[src/rtl/vga_pkg.sv]
// rtl/vga_pkg.sv - VGA 640x480@60 timing defaults and helpers
package vga_pkg;

    localparam int CNT_W = 10;
    localparam int MAX_TOTAL = 1 << CNT_W;

    localparam int H_VISIBLE_DEF = 640;
    localparam int H_FRONT_DEF   = 16;
    localparam int H_SYNC_DEF    = 96;
    localparam int H_BACK_DEF    = 48;
    localparam int V_VISIBLE_DEF = 480;
    localparam int V_FRONT_DEF   = 10;
    localparam int V_SYNC_DEF    = 2;
    localparam int V_BACK_DEF    = 33;

    function automatic int timing_total(input int visible, input int front,
                                        input int sync, input int back);
        return visible + front + sync + back;
    endfunction

endpackage

[src/rtl/sync_counter.sv]
// rtl/sync_counter.sv - one raster axis: position counter with registered sync/active decode
module sync_counter
    import vga_pkg::*;
#(
    parameter int VISIBLE  = H_VISIBLE_DEF,
    parameter int FRONT    = H_FRONT_DEF,
    parameter int SYNC     = H_SYNC_DEF,
    parameter int BACK     = H_BACK_DEF,
    parameter int SYNC_POL = 0
) (
    input  logic             clk,
    input  logic             rst_n,
    input  logic             advance,
    output logic [CNT_W-1:0] pos,
    output logic             sync,
    output logic             active,
    output logic             wrap
);

    localparam int TOTAL = timing_total(VISIBLE, FRONT, SYNC, BACK);
    localparam logic [CNT_W-1:0] LAST       = CNT_W'(TOTAL - 1);
    localparam logic [CNT_W-1:0] VIS_END    = CNT_W'(VISIBLE);
    localparam logic [CNT_W-1:0] SYNC_START = CNT_W'(VISIBLE + FRONT);
    localparam logic [CNT_W-1:0] SYNC_END   = CNT_W'(VISIBLE + FRONT + SYNC);
    localparam logic ASSERTED = (SYNC_POL != 0);

    logic [CNT_W-1:0] pos_nxt;

    assign wrap = (pos == LAST);

    always_comb begin
        pos_nxt = pos;
        if (advance) begin
            pos_nxt = wrap ? '0 : pos + CNT_W'(1);
        end
    end

    // Flags decode the next position so they line up with pos after the edge.
    always_ff @(posedge clk) begin
        if (!rst_n) begin
            pos    <= LAST;
            sync   <= ~ASSERTED;
            active <= 1'b0;
        end else begin
            pos    <= pos_nxt;
            active <= (pos_nxt < VIS_END);
            sync   <= ((pos_nxt >= SYNC_START) && (pos_nxt < SYNC_END)) ? ASSERTED : ~ASSERTED;
        end
    end

endmodule

[src/rtl/vga_timing_gen.sv]
// rtl/vga_timing_gen.sv - VGA raster timing: pixel divider, h/v counters, line/frame pulses
module vga_timing_gen
    import vga_pkg::*;
#(
    parameter int H_VISIBLE = H_VISIBLE_DEF,
    parameter int H_FRONT   = H_FRONT_DEF,
    parameter int H_SYNC    = H_SYNC_DEF,
    parameter int H_BACK    = H_BACK_DEF,
    parameter int V_VISIBLE = V_VISIBLE_DEF,
    parameter int V_FRONT   = V_FRONT_DEF,
    parameter int V_SYNC    = V_SYNC_DEF,
    parameter int V_BACK    = V_BACK_DEF,
    parameter int SYNC_POL  = 0,
    parameter int CLK_DIV   = 1
) (
    input  logic             clk,
    input  logic             rst_n,
    output logic [CNT_W-1:0] colPos,
    output logic [CNT_W-1:0] rowPos,
    output logic             pix_en,
    output logic             visible,
    output logic             hsync,
    output logic             vsync,
    output logic             line_start,
    output logic             frame_start,
    output logic [7:0]       frame_count
);

    if (timing_total(H_VISIBLE, H_FRONT, H_SYNC, H_BACK) > MAX_TOTAL ||
        timing_total(V_VISIBLE, V_FRONT, V_SYNC, V_BACK) > MAX_TOTAL ||
        CLK_DIV < 1) begin : g_bad_params
        $error("vga_timing_gen: totals must be <= 1024 and CLK_DIV >= 1");
    end

    localparam int DIV_W = (CLK_DIV > 1) ? $clog2(CLK_DIV) : 1;
    localparam logic [DIV_W-1:0] DIV_LAST = DIV_W'(CLK_DIV - 1);

    logic [DIV_W-1:0] div_cnt;
    logic             h_active;
    logic             v_active;
    logic             h_wrap;
    logic             v_wrap;
    logic             v_advance;

    always_ff @(posedge clk) begin
        if (!rst_n) begin
            div_cnt <= '0;
        end else if (div_cnt == DIV_LAST) begin
            div_cnt <= '0;
        end else begin
            div_cnt <= div_cnt + DIV_W'(1);
        end
    end

    // Gated by rst_n so CLK_DIV==1 advances on the very first edge after release.
    assign pix_en    = rst_n & (div_cnt == DIV_LAST);
    assign v_advance = pix_en & h_wrap;

    sync_counter #(
        .VISIBLE(H_VISIBLE), .FRONT(H_FRONT), .SYNC(H_SYNC), .BACK(H_BACK), .SYNC_POL(SYNC_POL)
    ) u_h (
        .clk(clk), .rst_n(rst_n), .advance(pix_en),
        .pos(colPos), .sync(hsync), .active(h_active), .wrap(h_wrap)
    );

    sync_counter #(
        .VISIBLE(V_VISIBLE), .FRONT(V_FRONT), .SYNC(V_SYNC), .BACK(V_BACK), .SYNC_POL(SYNC_POL)
    ) u_v (
        .clk(clk), .rst_n(rst_n), .advance(v_advance),
        .pos(rowPos), .sync(vsync), .active(v_active), .wrap(v_wrap)
    );

    assign visible = h_active & v_active;

    always_ff @(posedge clk) begin
        if (!rst_n) begin
            line_start  <= 1'b0;
            frame_start <= 1'b0;
            frame_count <= 8'hFF;
        end else begin
            line_start  <= v_advance;
            frame_start <= v_advance & v_wrap;
            if (v_advance && v_wrap) begin
                frame_count <= frame_count + 8'd1;
            end
        end
    end

endmodule

[config.mk]
export PLATFORM = asap7
export DESIGN_NAME = vga_timing_gen
export DESIGN_NICKNAME = d
export VERILOG_FILES = /design/src/rtl/vga_pkg.sv /design/src/rtl/sync_counter.sv /design/src/rtl/vga_timing_gen.sv
export SDC_FILE = /design/constraint.sdc
export NUM_CORES = 1
export LEC_CHECK = 0
export ABC_AREA = 1
export BUFFER_PORTS_ARGS = -buffer_cell BUFx2_ASAP7_75t_R
export CAP_MARGIN = 30
export CORE_MARGIN = 1
export CORE_UTILIZATION = 60
export CORNER = WC
export DETAILED_ROUTE_END_ITERATION = 6
export PLACE_DENSITY = 0.82
export SLEW_MARGIN = 10
export SYNTH_ARGS = -nofsm -noshare
export SYNTH_HDL_FRONTEND = slang
export SYNTH_SLANG_ARGS = --single-unit
[constraint.sdc]
# times in ps, capacitances in fF
create_clock -name clk -period 605 [get_ports clk]
set_input_delay 0 -clock clk [delete_from_list [all_inputs] [get_ports clk]]
set_output_delay 0 -clock clk [all_outputs]
set_load 1 [all_outputs]
==> results of run 1 <==
worst min-delay path by stage:
stage | startpoint | to | slack [ps] | depth (start not counted)
after floorplan | rst_n | u_v.pos[9] | 25 | 2
after global placement | rst_n | u_h.pos[2] | 84 | 2
after detailed placement | rst_n | u_h.pos[2] | 85 | 2
after CTS | rst_n | u_h.pos[2] | 13 | 3
after global routing | rst_n | u_h.pos[2] | 13 | 3
final | rst_n | u_h.pos[2] | 15 | 3
layer usage:
layer	up-vias	global-route usage [%]	wire, µm
M7	-	0	0
M6	0	0	0
M5	0	3.08	24
M4	26	2.91	38
M3	85	16.2	262
M2	1112	15.8	200
M1	898	-	-
kinds of logic (layout without fill, tap and decap cells):
| family | Yosys count | after routing | share of synthesized area, % |
|---|---|---|---|
| compound gates | 47 | 47 | 15.8 |
| xor+xnor | 5 | 5 | 2.48 |
| buf+inv | 59 | 97 | 9.48 |
| other cells | 1 | 1 | 0.135 |
| flops | 35 | 35 | 31.6 |
| simple gates | 121 | 121 | 40.5 |
final cells by class:
type | instances | area [µm²] | area share, %
Tap cell | 52 | 1.52 | 4.14
Clock buffer | 7 | 0.685 | 1.87
Timing Repair Buffer | 37 | 2.70 | 7.36
Sequential cell | 35 | 10.2 | 27.9
Inverter | 52 | 2.41 | 6.57
Clock inverter | 1 | 0.0729 | 0.199
Multi-Input combinational cell | 173 | 19.0 | 51.9
Tie cell | 1 | 0.0437 | 0.119
cells in the final DEF, fill, tap and decap left out:
cell type / synthesis / final
NOR2x1: 41 / 41
OA21x2: 5 / 5
DFFHQNx1: 35 / 35
OAI21x1: 17 / 17
OR2x2: 1 / 1
AOI21x1: 14 / 14
OA211x2: 1 / 1
INVx3: 1 / 2
AND2x4: 2 / 2
INVx1: 44 / 44
NAND2x2: 7 / 7
AND2x6: 1 / 1
NAND2x1: 28 / 28
NOR3x1: 8 / 8
XOR2x2: 5 / 5
AO21x1: 10 / 10
NAND3x1: 5 / 5
AND2x2: 8 / 8
NAND3x2: 3 / 3
AND4x1: 6 / 6
BUFx4f: 0 / 1
AND3x1: 7 / 7
INVx2: 7 / 7
TIELOx1: 1 / 1
BUFx2: 5 / 42
BUFx10: 0 / 1
NOR2x2: 4 / 4
worst max-delay path, delay by kind of cell (launching register included):
family,cells,cell delay [ps]
DFF,1,122
and+or+nand+nor,9,305
registers in the layout (all words and copies together), names as in the netlist:
register / count
frame_count: 8
u_h.sync: 1
u_h.active: 1
u_v.active: 1
u_v.sync: 1
line_start: 1
frame_start: 1
div_cnt: 1
u_v.pos: 10
u_h.pos: 10
power breakdown:
part | total (mW) | internal, mW | switching, mW
clock | 0.0331 | 0.0149 | 0.0181
combinational | 0.0425 | 0.0172 | 0.0249
sequential | 0.0642 | 0.0600 | 0.00411
through the flow:
step | cells | hold slack [ps]
after floorplan | 268 | 25.0
after detailed placement | 349 | 85.2
after CTS | 358 | 13.4
after global placement | 349 | 84.4
after global routing | 358 | 13.4
final | 358 | 15.1
==> out/qor.yml, run 1 <==
logic_synthesis:
  netlist_area_um2: 32.3
  yosysTopAreaCell: "DFFHQNx1"
  synth_nets: 270
  ys_seq_elements: 35
  synthTopCellsByArea: "DFFHQNx1, NOR2x1, NAND2x1, OAI21x1, INVx1"
  yosys.cell_count.top_type: "INVx1"
  netlist.area_leader.share_pct: 31.6
  ys_types: 26
  yosys_warnings: 1
  yosysSeqAreaShare_pct: 31.6
  ys_top_cells_by_count: "INVx1, NOR2x1, DFFHQNx1, NAND2x1, OAI21x1"
  avgSynthCellArea_um2: 0.121
  async_flop_share_pct: 0
  netlist_instances: 268
  ys.flop_type: "DFFHQNx1"
detailed_routing:
  routed_via_density: 5.92
  drc: 0
  finalWirelength_um: 526
  drt_first_pass_iters: 3
  drtIter0Drc: 2
  wire_per_inst_um: 1.47
  ant_nets: 0
  via_count: 2121
clocking:
  cts_root_buf: "BUFx2"
  clock_latency_ps: 78
  clock_sinks: 35
  cts_hold_buf: 1
  cts_max_path_buffers: 2
  cts_tree: "built"
  cts_setup_buffers: 0
  cts_made_buffers: 5
  htreeDepth: 2
  ctsResizeCount: 0
  clk_pin_slew_worst_paths_ps: 54
finish:
  final_nets: 307
  fillCellCount: 301
  syn_to_final_growth_pct: 13.4
  post-route-cell-area_um2: 36.6
  drive_above_1_share_pct: 29.4
  final_core_util_pct: 71.6
  antennaDiodeCount: 0
floorplan:
  start_util_pct: 63.1
  io_pins: 36
  fp.dieH_um: 9.34
  die_x_um: 9.34
  row_count: 26
  fp.coreArea_um2: 51.2
  die_area_um2: 87.2
sta:
  rsz0062_at_grt: "no"
  finalWorstSetupSlack_ps: 156
  worstMarginPinSlew_ps: 181
  finalCritPeriodShare_pct: 74.2
  finClkSkew_ps: 7.94
  setup_viol: 0
  finalSetupTns_ps: 0
  slew_violations: 0
  finalHoldViolCount: 0
  slew_headroom_pct: 43.4
  min_period_ps: 449
  max_freq_mhz: 2230
worst_setup_path:
  cp_max_fo: 6
  crit_chain: "NOR2x1 > NAND2x1 > NOR2x1 > NAND2x1 > NOR2x1 > NOR3x1 > NAND2x1 > NOR2x1 > NAND2x1"
  r2r_end: "u_v.sync"
  startpoint: "u_v.pos[1]"
  reg2reg_from: "u_v.pos[1]"
  path_class: "reg -> reg"
  critPathMaxStageDelay_ps: 122
  cp-end-kind: "flip-flop"
  slowest_stage: "DFFHQNx1"
  reg2reg_depth: 9
  arrival_ps: 504
  r2r_slack_ps: 156
  startpoint_type: "flip-flop"
  crit_end: "u_v.sync"
  cp.required_ps: 660
placed_design:
  dp_hpwl_um: 429
  place_area_um2: 35.8
  io_buffers: 35
  dp_slack_ps: 167
  gp_congestion: 0.523
flow_run:
  maxCapViolations: 0
power_and_ir_drop:
  p_leak_nw: 451
  p_total_uw: 140
  peakVddDrop_mv: 1.11
  powerDensity_nw_per_um2: 3820
global_route:
  first_global_vias: 2041
  overflow: 0
  grt_max_degree: 21
  grt_pass1_wl_um: 874
  grtUsageTotal_pct: 7.82
status:
  outcome: "finished, final reports clean"
worst_hold_path:
  hold_path_class: "in -> reg"
(Power assumes the default switching activity.)
==> run 2: changes to the inputs <==
ABC_AREA = 0   (was 1)
CORE_UTILIZATION = 56   (was 60)
PLACE_DENSITY = 0.79   (was 0.82)
clock period = 455 ps   (was 605 ps; I/O delays follow)
==> run 2 against run 1 <==
Compared with the run above:
- first-iteration DRC count increased to 15 times the previous value
- via count decreased by 3.3%
- clock skew decreased by 1.2 ps
- cell area decreased by 11%
- die area decreased by 6.5%
- largest cell class unchanged
==> out/qor.yml, run 2 <==
status:
  outcome: "finished, final reports clean"
sta:
  finalHoldViolCount: 0
  rsz0062_at_grt: "no"
  finClkSkew_ps: 6.76
  worstMarginPinSlew_ps: 137
  min_period_ps: 444
  slew_headroom_pct: 57.1
  setup_viol: 0
  finalSetupTns_ps: 0
  finalCritPeriodShare_pct: 97.5
  max_freq_mhz: 2250
  slew_violations: 0
placed_design:
  placedCellCount: 315
  io_buffers: 35
  dp_hpwl_um: 402
  gp_congestion: 0.499
  place_area_um2: 32.1
logic_synthesis:
  async_flop_share_pct: 0
  yosys_warnings: 1
  synth_nets: 220
  ys_top_cells_by_count: "DFFHQNx1, INVx1, AO21x1, NAND2x1"
  ys_seq_elements: 35
  netlist_instances: 218
  netlist.area_leader.share_pct: 36.9
  yosysSeqAreaShare_pct: 36.9
  ys_types: 35
  synthTopCellsByArea: "DFFHQNx1, XNOR2x2, AO21x1, INVx1, NAND2x1"
  ys.flop_type: "DFFHQNx1"
  yosys.cell_count.top_type: "DFFHQNx1"
  avgSynthCellArea_um2: 0.127
  netlist_area_um2: 27.7
  yosysTopAreaCell: "DFFHQNx1"
finish:
  mostFrequentLayoutCells: "BUFx2, DFFHQNx1, INVx1"
  final_nets: 274
  reg_top3: "u_h.pos (10), u_v.pos (10), frame_count (8)"
  fillCellCount: 264
  drive_above_1_share_pct: 41.0
  antennaDiodeCount: 0
  syn_to_final_growth_pct: 18.4
  post-route-cell-area_um2: 32.8
  final_cells: 323
  final_core_util_pct: 69.7
  final_common_cell: "BUFx2"
detailed_routing:
  via_count: 2052
  drtIter0Drc: 30
  wire_per_inst_um: 1.58
  drt_first_pass_iters: 3
  finalWirelength_um: 511
  routed_via_density: 6.35
  ant_nets: 0
  drc: 0
clocking:
  cts_made_buffers: 5
  cts_tree: "built"
  cts_hold_buf: 0
  cts_max_path_buffers: 2
  clock_latency_ps: 77
  clk_pin_slew_worst_paths_ps: 49
  clock_sinks: 35
  cts_root_buf: "BUFx2"
  htreeDepth: 2
floorplan:
  die_area_um2: 81.6
  fp.dieH_um: 9.03
  row_count: 25
  start_util_pct: 58.9
  io_pins: 36
  fp.coreArea_um2: 47.0
  die_x_um: 9.03
flow_run:
  maxCapViolations: 0
worst_setup_path:
  cp_common_cell: "AND5x1"
  critPathMaxStageDelay_ps: 103
  crit_chain: "BUFx2 > AND5x1 > AND5x1 > XNOR2x2 > NAND2x1"
  cp_max_fo: 7
  cp-end-kind: "flip-flop"
  path_class: "reg -> reg"
  worst-path-buf-inv: 1
  arrival_ps: 497
  startpoint_type: "flip-flop"
  slowest_stage: "DFFHQNx1"
  cp.required_ps: 508
  cp_top_family: "simple AND/OR/NAND/NOR gates"
global_route:
  grtUsageTotal_pct: 8.37
  overflow: 0
  grt_max_degree: 20
  first_global_vias: 1970
  grt_pass1_wl_um: 842
power_and_ir_drop:
  p_leak_nw: 438
  powerDensity_nw_per_um2: 5760
  p_total_uw: 189
  peakVddDrop_mv: 1.51
worst_hold_path:
  hold_path_class: "in -> reg"
run 2: changes by cell type after synthesis, moves of 7 or more:
| cell | before | now |
|---|---|---|
| AO21x1 | 10 | 17 |
| AOI21x1 | 14 | 4 |
| INVx1 | 44 | 34 |
| NAND2x1 | 28 | 15 |
| NAND2x2 | 7 | 0 |
| NOR2x1 | 41 | 11 |
| NOR3x1 | 8 | 0 |
| OAI21x1 | 17 | 3 |
| OR3x1 | 0 | 11 |
| OR5x1 | 0 | 8 |
| XNOR2x2 | 0 | 11 |
run 2: area by class of cell:
| cell class | count | area [µm²] | area share [%] |
|---|---|---|---|
| inverter | 38 | 1.75 | 5.34 |
| tie | 1 | 0.0437 | 0.133 |
| sequential | 35 | 10.2 | 31.1 |
| clock buffer | 8 | 0.671 | 2.05 |
| tap | 50 | 1.46 | 4.45 |
| multi-input combinational | 132 | 14.3 | 43.7 |
| timing repair buffer | 59 | 4.32 | 13.2 |
run 2: power breakdown:
part,internal [mW],switching [mW]
registers,0.0830,0.00541
clock network,0.0166,0.0230
logic,0.0306,0.0296
run 2: path summary, 6_finish.rpt:
| check | end | slack, ps | start | depth (start not counted) |
|---|---|---|---|---|
| worst max register to register | frame_count[2] | 11 | u_h.pos[5] | 5 |
| worst min-delay path | u_h.pos[0] | 6 | rst_n | 3 |
| worst min register to register | frame_count[1] | 107 | frame_count[1] | 2 |
| worst max-delay path | frame_count[2] | 11 | u_h.pos[5] | 5 |
run 2: what timing repair did:
action	in CTS	in global routing
gates resized for setup	0	1
setup buffers	0	0
endpoints found under the setup margin	0	2
run 2: cells by family (layout without fill, tap and decap cells):
family / Yosys count / count (layout) / synth area share [%]
simple gates: 88 / 88 / 31.2
xor+xnor: 12 / 12 / 6.95
buf+inv: 50 / 105 / 11.3
flops: 35 / 35 / 36.9
other cells: 1 / 1 / 0.158
compound gates: 32 / 32 / 13.6
run 2: routing by layer:
metal	track usage, %	wire [µm]	share of wire [%]
M7	0	0	0
M5	3.11	22	4.3
M2	17.7	186	36
M3	16.5	245	48
M4	3.65	57	11
M6	0	0	0
run 2: tightest hold or removal path: stages:
cell and delay [ps]:
BUFx2 22, BUFx2 64, NAND2x1 23
run 2: metrics by stage:
stage	hold WS [ps]	setup slack (ps)
global route	5.18	2.35
global placement	84.6	22.2
floorplan	27.2	-18.0
finish	5.92	11.2
CTS	5.38	5.36
detailed placement	85.3	13.5
